**src/rtl/cdc_xfer_arbiter.sv**
```systemverilog
// cdc_xfer_arbiter: round-robin arbiter feeding a 4-phase req/ack CDC channel with ack resync and timeout
module cdc_xfer_arbiter #(
  parameter int NUM_REQ     = 4,
  parameter int DATA_W      = 8,
  parameter int SYNC_STAGES = 2,
  parameter int TIMEOUT     = 255,
  parameter int ID_W        = $clog2(NUM_REQ)
) (
  input  logic                     clk_a,
  input  logic                     rst_a,
  input  logic [NUM_REQ-1:0]       src_valid,
  input  logic [NUM_REQ*DATA_W-1:0] src_data,
  output logic [NUM_REQ-1:0]       src_ready,
  output logic                     xfer_req,
  output logic [DATA_W-1:0]        xfer_data,
  output logic [ID_W-1:0]          xfer_src,
  input  logic                     xfer_ack_async,
  output logic                     busy,
  output logic                     timeout_err
);
  localparam int CNT_W = TIMEOUT > 1 ? $clog2(TIMEOUT) : 1;
  localparam logic [CNT_W-1:0] TO_LAST = CNT_W'(TIMEOUT > 0 ? TIMEOUT - 1 : 0);
  typedef enum logic [1:0] {IDLE, REQ_HI, REQ_LO} state_t;
  state_t state;
  logic [SYNC_STAGES-1:0] sync;
  logic ack_s, found, grant;
  logic [ID_W-1:0] rr, win;
  logic [ID_W:0] idx;
  logic [CNT_W-1:0] cnt;
  assign ack_s = sync[SYNC_STAGES-1];
  always_comb begin
    win = '0;
    found = 1'b0;
    idx = '0;
    for (int k = NUM_REQ - 1; k >= 0; k--) begin
      idx = {1'b0, rr} + (ID_W+1)'(k);
      idx = idx >= (ID_W+1)'(NUM_REQ) ? idx - (ID_W+1)'(NUM_REQ) : idx;
      if (src_valid[idx[ID_W-1:0]]) begin
        win = idx[ID_W-1:0];
        found = 1'b1;
      end
    end
  end
  // gating with rst_a keeps the combinational accept low while reset is held
  assign grant = (state == IDLE) && found && !ack_s && !rst_a;
  assign src_ready = grant ? NUM_REQ'(1) << win : '0;
  assign busy = state != IDLE;
  always_ff @(posedge clk_a or posedge rst_a)
    if (rst_a) sync <= '0;
    else sync <= {sync[SYNC_STAGES-2:0], xfer_ack_async};
  always_ff @(posedge clk_a or posedge rst_a) begin
    if (rst_a) begin
      state <= IDLE;
      rr <= '0;
      cnt <= '0;
      xfer_req <= 1'b0;
      xfer_data <= '0;
      xfer_src <= '0;
      timeout_err <= 1'b0;
    end else begin
      timeout_err <= 1'b0;
      case (state)
        IDLE: if (grant) begin
          state <= REQ_HI;
          xfer_req <= 1'b1;
          xfer_data <= src_data[win*DATA_W +: DATA_W];
          xfer_src <= win;
          rr <= win == ID_W'(NUM_REQ - 1) ? '0 : win + 1'b1;
          cnt <= '0;
        end
        REQ_HI: if (ack_s) begin
          state <= REQ_LO;
          xfer_req <= 1'b0;
          cnt <= '0;
        end else if (TIMEOUT != 0 && cnt == TO_LAST) begin
          state <= REQ_LO;
          xfer_req <= 1'b0;
          timeout_err <= 1'b1;
          cnt <= '0;
        end else cnt <= cnt + 1'b1;
        REQ_LO: if (!ack_s) state <= IDLE;
        default: state <= IDLE;
      endcase
    end
  end
endmodule

```
**config.mk**
```make
export PLATFORM = asap7
export DESIGN_NAME = cdc_xfer_arbiter
export DESIGN_NICKNAME = d
export VERILOG_FILES = /design/src/rtl/cdc_xfer_arbiter.sv
export SDC_FILE = /design/constraint.sdc
export NUM_CORES = 1
export LEC_CHECK = 0
export ABC_AREA = 1
export BUFFER_PORTS_ARGS = -buffer_cell BUFx3_ASAP7_75t_R
export CAP_MARGIN = 20
export CORE_ASPECT_RATIO = 0.8
export CORE_UTILIZATION = 50
export CORNER = BC
export CTS_BUF_LIST = BUFx2_ASAP7_75t_R
export DETAILED_ROUTE_END_ITERATION = 16
export PLACE_DENSITY = 0.79
export SLEW_MARGIN = 20
export SYNTH_ARGS = -nofsm -noshare
export SYNTH_HDL_FRONTEND = slang
export SYNTH_SLANG_ARGS = --single-unit
```
**constraint.sdc**
```tcl
# times in ps, capacitances in fF
create_clock -name clk_a -period 650 [get_ports clk_a]
set_input_delay 162.5 -clock clk_a [delete_from_list [all_inputs] [get_ports clk_a]]
set_output_delay 162.5 -clock clk_a [all_outputs]
set_load 1 [all_outputs]
```
==> run summary, run 1 <==
====================================================================================================
Status                                                                                  finished clean
Synthesized netlist cell count                                                                   242
Internal reg-to-reg setup slack                                                               335 ps
RSZ-0062 raised after global routing                                                           false
Number of global-route vias before repair                                                       2156
Routed length per instance                                                                  1.512 um
Worst hold path cell count                                                                         1
Worst Setup Path Type                                                                         in2out
Pin count of the biggest net entering global routing                                              28
Switching fraction of total power                                                             54.07%
Register area share after synthesis                                                           31.07%
Share of post-route cells with drive strength above 1                                         28.25%
Worst clock skew on the final layout                                                        3.671 ps
Length of the first detailed-routing pass in iterations                                            4
Filler instances                                                                                 354
Hold path start                                                                              sync[0]
Global-route congestion overflow total                                                             0
Hold-fix buffers at CTS                                                                            0
First DRT Iteration DRCs                                                                          43
Post-Syn Area                                                                             31.73 um^2
Data required time of the worst path                                                          488 ps
Count of port buffers added during placement                                                      55
Power, Total                                                                               0.4490 mW
TritonCTS clock tree                                                                            done
Worst-skew pair later-pin latency                                                              37 ps
Capture endpoint of the worst hold path                                                      sync[1]
Wire length of the first global-routing pass                                                  948 um
Post-cts gate resize count                                                                         0
Total GRT Usage                                                                               6.987%
Startpoint Class                                                                          input port
Depth of the worst register-to-register path                                                      11
Critical path arrival                                                                         359 ps
Number of slew-limit violations in the final report                                                0
End of the worst register-to-register path                                              xfer_data[0]
Total number of nets in the final design                                                         355
Max rail drop VDD                                                                           2.747 mV
Detailed Route WL                                                                             555 um
Unique masters post-synth                                                                         30
Worst slew margin                                                                             65.54%
Die Span X                                                                                  10.91 um
Cell internal power dissipation                                                            0.2062 mW
Area grow syn2layout                                                                          19.12%
Switching power summed over all nets                                                       0.2428 mW
Root buffer cell                                                                        BUFx2_ASAP7_75t_R
Min cycle time layout                                                                       521.6 ps
Top-area cell type share of the netlist area                                                  31.07%
Class of the tightest hold or removal check                                                  reg2reg
Clock sinks                                                                                       26
Total negative setup slack                                                                      0 ps
Power Dens Cells                                                                        11880 nW/um^2
Total of warnings raised by yosys                                                                  1
Count of vias placed by the detailed router                                                     2238
Portion of the clock cycle consumed by the worst path in the final layout                     80.25%
Reg2reg start                                                                                  rr[0]
Number of buffers between clock root and the deepest sink                                          2
Number of ports placed on the die boundary                                                        56
FP Rows                                                                                           26
Clock-pin slew reported for the worst setup and hold paths after clock tree synthesis          30 ps
Setup fix buffers added after clock tree synthesis                                                 0
Maximum level of the CTS H-tree                                                                    1
Height of the die                                                                           9.124 um
TritonCTS buffer count                                                                             3
Placeable core area                                                                       62.17 um^2
Fraction of power consumed by sequential logic                                                 22.1%
Synthesis-stage register bit count                                                                26
Transition time at the pin with the least slew margin                                       110.3 ps
Fraction of power consumed by combinational cells                                              72.5%
Average instance area after synthesis                                                    0.1311 um^2
Die footprint                                                                             99.50 um^2
RePlAce Congestion                                                                            0.5527
Starting density of the core                                                                  51.03%
Max-cap viol count                                                                                 0
Endpoint class of the critical path                                                     primary output
Detailed Place HPWL                                                                         460.7 um
Post-route DRC                                                                                     0
Biggest area consumer among synthesized cells                                           DFFASRHQNx1_ASAP7_75t_R
Final-report hold violation count                                                                  0
Cell types occupying the most area after synthesis                                      DFFASRHQNx1_ASAP7_75t_R, AOI21x1_ASAP7_75t_R, NAND2x1_ASAP7_75t_R, OAI21x1_ASAP7_75t_R, NAND3x1_ASAP7_75t_R
Timing-limited maximum frequency                                                           1.917 GHz
Part of the power in the clock network                                                          5.4%
Remaining number of nets flagged by the antenna check after routing                                0
Vias per cell                                                                                  6.098
# setup viols final                                                                                0
Diode count                                                                                        0
Critical path fanouts, max                                                                        14
Static Leakage                                                                              19.64 nW
====================================================================================================
## worst max-delay path: stages
cell and delay [ps]:
BUFx3_ASAP7_75t_R 11, NAND2x1_ASAP7_75t_R 11, NAND2x1_ASAP7_75t_R 23, NOR2x1_ASAP7_75t_R 18, NOR2x1_ASAP7_75t_R 11, AOI21x1_ASAP7_75t_R 16
NAND2x2_ASAP7_75t_R 40, NAND2x2_ASAP7_75t_R 16, NAND2x1_ASAP7_75t_R 19, NOR2x2_ASAP7_75t_R 11, BUFx3_ASAP7_75t_R 17
## registers in the layout, summed over array words and instances (netlist names)
name and flops:
cnt 8, xfer_data 8, rr 2, state 2, sync 2, xfer_src 2, timeout_err 1, xfer_req 1
## power groups by stage
| stage | clock (mW) | combinational [mW] | sequential, mW |
|---|---|---|---|
| final | 0.0243 | 0.325 | 0.0993 |
| after global placement | 0 | 0.324 | 0.101 |
| after CTS | 0.0251 | 0.327 | 0.0995 |
| after floorplan | 0 | 0.321 | 0.0889 |
| after detailed placement | 0 | 0.327 | 0.101 |
| after global routing | 0.0257 | 0.341 | 0.100 |
## Yosys cell counts
master and n:
INVx1_ASAP7_75t_R 37, NAND2x1_ASAP7_75t_R 35, AOI21x1_ASAP7_75t_R 27, DFFASRHQNx1_ASAP7_75t_R 26
OAI21x1_ASAP7_75t_R 20, NOR2x1_ASAP7_75t_R 17, NAND3x1_ASAP7_75t_R 13, AND2x2_ASAP7_75t_R 7
AO21x1_ASAP7_75t_R 7, AO32x1_ASAP7_75t_R 7, XOR2x2_ASAP7_75t_R 7, AND3x1_ASAP7_75t_R 5
NOR2x2_ASAP7_75t_R 5, BUFx2_ASAP7_75t_R 4, NAND2x2_ASAP7_75t_R 4, BUFx12f_ASAP7_75t_R 3
BUFx6f_ASAP7_75t_R 3, AND4x1_ASAP7_75t_R 2, OA21x2_ASAP7_75t_R 2, AND5x1_ASAP7_75t_R 1
AOI211x1_ASAP7_75t_R 1, BUFx3_ASAP7_75t_R 1, BUFx4f_ASAP7_75t_R 1, INVx3_ASAP7_75t_R 1
INVx4_ASAP7_75t_R 1, INVx6_ASAP7_75t_R 1, OAI22x1_ASAP7_75t_R 1, TIEHIx1_ASAP7_75t_R 1
XNOR2x2_ASAP7_75t_R 1, XOR2x1_ASAP7_75t_R 1
## layer usage
layer,global-route usage [%],wire (um)
M7,0,0
M6,0,0
M5,2.122,21
M4,2.784,53
M3,13.23,256
M2,15.98,222
## how the worst max path moves through the flow
stage	start	depth (start not counted)	slack [ps]	endpoint
after floorplan	rst_a	7	158	src_ready[1]
after global placement	src_valid[2]	11	132	src_ready[3]
after detailed placement	src_valid[2]	11	129	src_ready[3]
after CTS	src_valid[2]	11	128	src_ready[3]
after global routing	src_valid[3]	10	118	src_ready[0]
final	src_valid[2]	11	128	src_ready[3]
## kinds of logic after synthesis
kind of cell           count (synthesis)  share of synthesized area [%]
flip-flops                            26                          31.07
other                                  1                         0.1379
XOR/XNOR                               9                          4.596
AO/OA/AOI/OAI                         65                          23.44
buffers and inverters                 52                          11.40
AND/OR/NAND/NOR                       89                          29.37
## cell usage in the layout, fill, tap and decap left out, drive strengths merged
cell	instances
NOR2	22
DFFASRHQN	26
TIEHI	26
AND2	7
INV	41
OA21	2
AND5	1
AOI211	1
BUF	59
NAND3	13
AND3	5
NAND2	39
AO32	7
AND4	2
XOR2	8
AOI21	27
XNOR2	1
OAI22	1
OAI21	20
AO21	7
## cell type report
class / count / area [um^2] / area share, %
clock buffers: 3 / 0.2187 / 0.5787
flip-flops and latches: 26 / 9.856 / 26.08
repair buffers: 56 / 4.899 / 12.96
well taps: 52 / 1.516 / 4.012
multi-input cells: 163 / 18.21 / 48.19
inverters: 40 / 1.895 / 5.015
clock inverters: 1 / 0.05832 / 0.1543
tie cells: 26 / 1.137 / 3.009
## stage by stage
step	hold slack, ps	util (%)	cells	instance area [um^2]	setup WS (ps)
2_1_floorplan	30.83	-	267	32.82	158.0
3_3_place_gp	31.10	60.34	363	37.51	132.1
3_5_place_dp	31.85	60.34	363	37.51	128.9
4_1_cts	32.49	60.79	367	37.79	128.1
5_1_grt	32.87	60.79	367	37.79	118.0
6_report	32.21	60.79	367	37.79	128.4
No activity file was read; power rests on OpenSTA's default activity.
==> run 2: changes to the inputs <==
--- a/config.mk
+++ b/config.mk
@@ -5,7 +5,7 @@
 export SDC_FILE = /design/constraint.sdc
 export NUM_CORES = 1
 export LEC_CHECK = 0
-export ABC_AREA = 1
+export ABC_AREA = 0
 export BUFFER_PORTS_ARGS = -buffer_cell BUFx3_ASAP7_75t_R
 export CAP_MARGIN = 20
 export CORE_ASPECT_RATIO = 0.8
@@ -13,7 +13,7 @@
 export CORNER = BC
 export CTS_BUF_LIST = BUFx2_ASAP7_75t_R
 export DETAILED_ROUTE_END_ITERATION = 16
-export PLACE_DENSITY = 0.79
+export PLACE_DENSITY = 0.78
 export SLEW_MARGIN = 20
 export SYNTH_ARGS = -nofsm -noshare
 export SYNTH_HDL_FRONTEND = slang
==> constraint.sdc (replaced) <==
# times in ps, capacitances in fF
create_clock -name clk_a -period 547 [get_ports clk_a]
set_input_delay 136.75 -clock clk_a [delete_from_list [all_inputs] [get_ports clk_a]]
set_output_delay 136.75 -clock clk_a [all_outputs]
set_load 1 [all_outputs]
==> run 2 against run 1 <==
Against the previous run:
- flip-flop and latch count did not move
- non-clock buffer count rose by 3
- first-iteration DRC count rose by 86%
- synthesized cell count fell by 0.83%
- via count rose by 15%
- setup slack got worse by 35 ps
- register-to-register slack got worse by 56 ps
- clock power rose by 13%
- synthesized area rose by 2.4%
- wire length rose by 19%
- sequential power rose by 30%
- die area rose by 1.9%
- critical endpoint is now src_ready[1]
- largest power group unchanged
- highest routed layer unchanged
==> run summary, run 2 <==
====================================================================================================
Hold-fix buffers at CTS                                                                            0
Detailed Place HPWL                                                                         529.2 um
TritonCTS buffer count                                                                             3
Biggest area consumer among synthesized cells                                           DFFASRHQNx1_ASAP7_75t_R
Count of vias placed by the detailed router                                                     2564
Die Span X                                                                                  11.01 um
Total number of nets in the final design                                                         352
Max-cap viol count                                                                                 0
Root buffer cell                                                                        BUFx2_ASAP7_75t_R
Total GRT Usage                                                                               7.695%
Worst slew margin                                                                             59.09%
Wire length of the first global-routing pass                                                 1036 um
Detailed Route WL                                                                             661 um
RePlAce Congestion                                                                            0.5394
Synthesis-stage register bit count                                                                26
Pin count of the biggest net entering global routing                                              27
Length of the first detailed-routing pass in iterations                                            4
Min cycle time layout                                                                       453.8 ps
Number of ports placed on the die boundary                                                        56
Vias per cell                                                                                  7.063
Leading registers by flop count                                                         cnt: 8 flops, xfer_data: 8 flops
Placeable core area                                                                       62.93 um^2
Transition time at the pin with the least slew margin                                       130.9 ps
Share of post-route cells with drive strength above 1                                         39.87%
Global-route congestion overflow total                                                             0
Count of port buffers added during placement                                                      55
Top-area cell type share of the netlist area                                                  30.34%
Maximum level of the CTS H-tree                                                                    1
TritonCTS clock tree                                                                            done
Worst-skew pair later-pin latency                                                              36 ps
Starting density of the core                                                                  51.62%
CP max stage cell                                                                       AND3x1_ASAP7_75t_R
Depth of the worst register-to-register path                                                       5
Die footprint                                                                             101.4 um^2
Crit-path leading delay family                                                          simple AND/OR/NAND/NOR gates
Max rail drop VDD                                                                           2.379 mV
Startpoint Class                                                                          input port
Cell types occupying the most area after synthesis                                      DFFASRHQNx1_ASAP7_75t_R, INVx1_ASAP7_75t_R, AO211x2_ASAP7_75t_R, AO31x2_ASAP7_75t_R, AND4x1_ASAP7_75t_R
Power Dens Cells                                                                        9645 nW/um^2
Class of the tightest hold or removal check                                                  reg2reg
Most frequent cell on the critical path                                                 BUFx3_ASAP7_75t_R
Top library cells by usage in the layout, fill and taps aside                           BUFx3_ASAP7_75t_R, INVx1_ASAP7_75t_R, DFFASRHQNx1_ASAP7_75t_R, TIEHIx1_ASAP7_75t_R, AND4x1_ASAP7_75t_R
Total negative setup slack                                                                      0 ps
Setup fix buffers added after clock tree synthesis                                                 0
Final-report hold violation count                                                                  0
Critical path arrival                                                                         317 ps
First DRT Iteration DRCs                                                                          80
# setup viols final                                                                                0
Critical path cell sequence                                                             BUFx3 > INVx1 > AND3x1 > AOI211x1 > AND2x2 > BUFx3
Utilization after layout                                                                      61.89%
Most frequent standard cell in the layout excluding fill and tap cells                  BUFx3_ASAP7_75t_R
Height of the die                                                                           9.209 um
Worst clock skew on the final layout                                                        4.097 ps
Buf+Inv Stages, Crit Path                                                                          3
Clock-pin slew reported for the worst setup and hold paths after clock tree synthesis          29 ps
Static Leakage                                                                              18.83 nW
Unique masters post-synth                                                                         34
Remaining number of nets flagged by the antenna check after routing                                0
FP Rows                                                                                           26
Worst hold path cell count                                                                         1
Post-route DRC                                                                                     0
Critical path fanouts, max                                                                        12
Diode count                                                                                        0
Routed length per instance                                                                  1.821 um
Average instance area after synthesis                                                    0.1354 um^2
Synth cell count leaders                                                                INVx1_ASAP7_75t_R, DFFASRHQNx1_ASAP7_75t_R, AND4x1_ASAP7_75t_R
Number of gates on the worst path with buffers counted                                             6
Post-cts gate resize count                                                                         0
Clock sinks                                                                                       26
Worst Setup Path Type                                                                         in2out
Number of slew-limit violations in the final report                                                0
Post-synth ARST share                                                                         100.0%
Top flip-flop cell by instance count after synthesis                                    DFFASRHQNx1_ASAP7_75t_R
Area grow syn2layout                                                                          19.88%
Data required time of the worst path                                                          410 ps
Portion of the clock cycle consumed by the worst path in the final layout                     82.96%
Register area share after synthesis                                                           30.34%
Timing-limited maximum frequency                                                           2.204 GHz
Status                                                                                  finished clean
Maximum cell stage delay along the critical path                                               49 ps
Post-Syn Area                                                                             32.48 um^2
Total of warnings raised by yosys                                                                  1
Number of buffers between clock root and the deepest sink                                          2
Synthesized netlist cell count                                                                   240
Number of global-route vias before repair                                                       2232
RSZ-0062 raised after global routing                                                           false
Endpoint class of the critical path                                                     primary output
Most frequent cell after synthesis                                                      INVx1_ASAP7_75t_R
====================================================================================================
## run 2: cell types whose count changed in the layout (fill, tap and decap cells not counted), sizes merged, moves of 9 or more
| cell | delta |
|---|---|
| NAND3 | -13 |
| OA211 | +11 |
| AOI21 | -25 |
| NAND2 | -34 |
| AO211 | +9 |
| INV | +9 |
| NOR2 | -20 |
| OAI21 | -12 |
| AND4 | +15 |
## run 2: final timing paths
| path | start | end | slack (ps) |
|---|---|---|---|
| setup / recovery | src_valid[3] | src_ready[1] | 93 |
| hold / removal | sync[0] | sync[1] | 32 |
| setup reg to reg | rr[1] | rr[0] | 279 |
| hold reg to reg | sync[0] | sync[1] | 32 |
| max in group asynchronous | rst_a | xfer_data[0] | 406 |
| min in group asynchronous | rst_a | rr[1] | 121 |
## run 2: final cells by class
cell class | instances | area, um^2
sequential | 26 | 9.856
clock buffer | 3 | 0.2187
timing repair buffer | 59 | 5.161
fill | 340 | 23.98
inverter | 50 | 2.202
tie | 26 | 1.137
multi-input combinational | 147 | 18.85
tap | 52 | 1.516
## run 2: cell families (layout without fill, tap and decap cells)
family	count (synthesis)	in the layout	synth area share, %
xor+xnor	1	1	0.4937
flops	26	26	30.34
other cells	1	26	0.1346
buf+inv	66	112	11.49
simple gates	69	69	22.40
compound gates	77	77	35.14
## run 2: routing by layer
metal | track usage (%) | vias to the layer above | wire [um] | part of all wire, %
M7 | 0 | - | 0 | 0
M6 | 0 | 0 | 0 | 0
M5 | 1.439 | 0 | 18 | 2.7
M4 | 2.844 | 28 | 85 | 13
M3 | 13.53 | 180 | 295 | 45
M2 | 19.88 | 1378 | 261 | 39
M1 | - | 978 | - | -
## run 2: per-stage QoR
step                hold slack (ps)  power, mW  setup WS, ps  instances  cell area [um^2]
global route                  32.54     0.3883         87.46        363             38.94
global placement              31.14     0.3472         99.92        360             38.72
CTS                           32.02     0.3764         95.15        363             38.94
floorplan                     30.83     0.3095         119.5        265             33.58
finish                        31.67     0.3756         93.22        363             38.94
detailed placement            31.49     0.3497         96.45        360             38.72
## run 2: power by group
part	total, mW	leakage (nW)	internal (mW)	switching (mW)
clock	0.0274	0.130	0.00756	0.0199
sequential	0.129	2.96	0.0959	0.0328
combinational	0.219	15.7	0.111	0.108
total	0.376	18.8	0.215	0.161
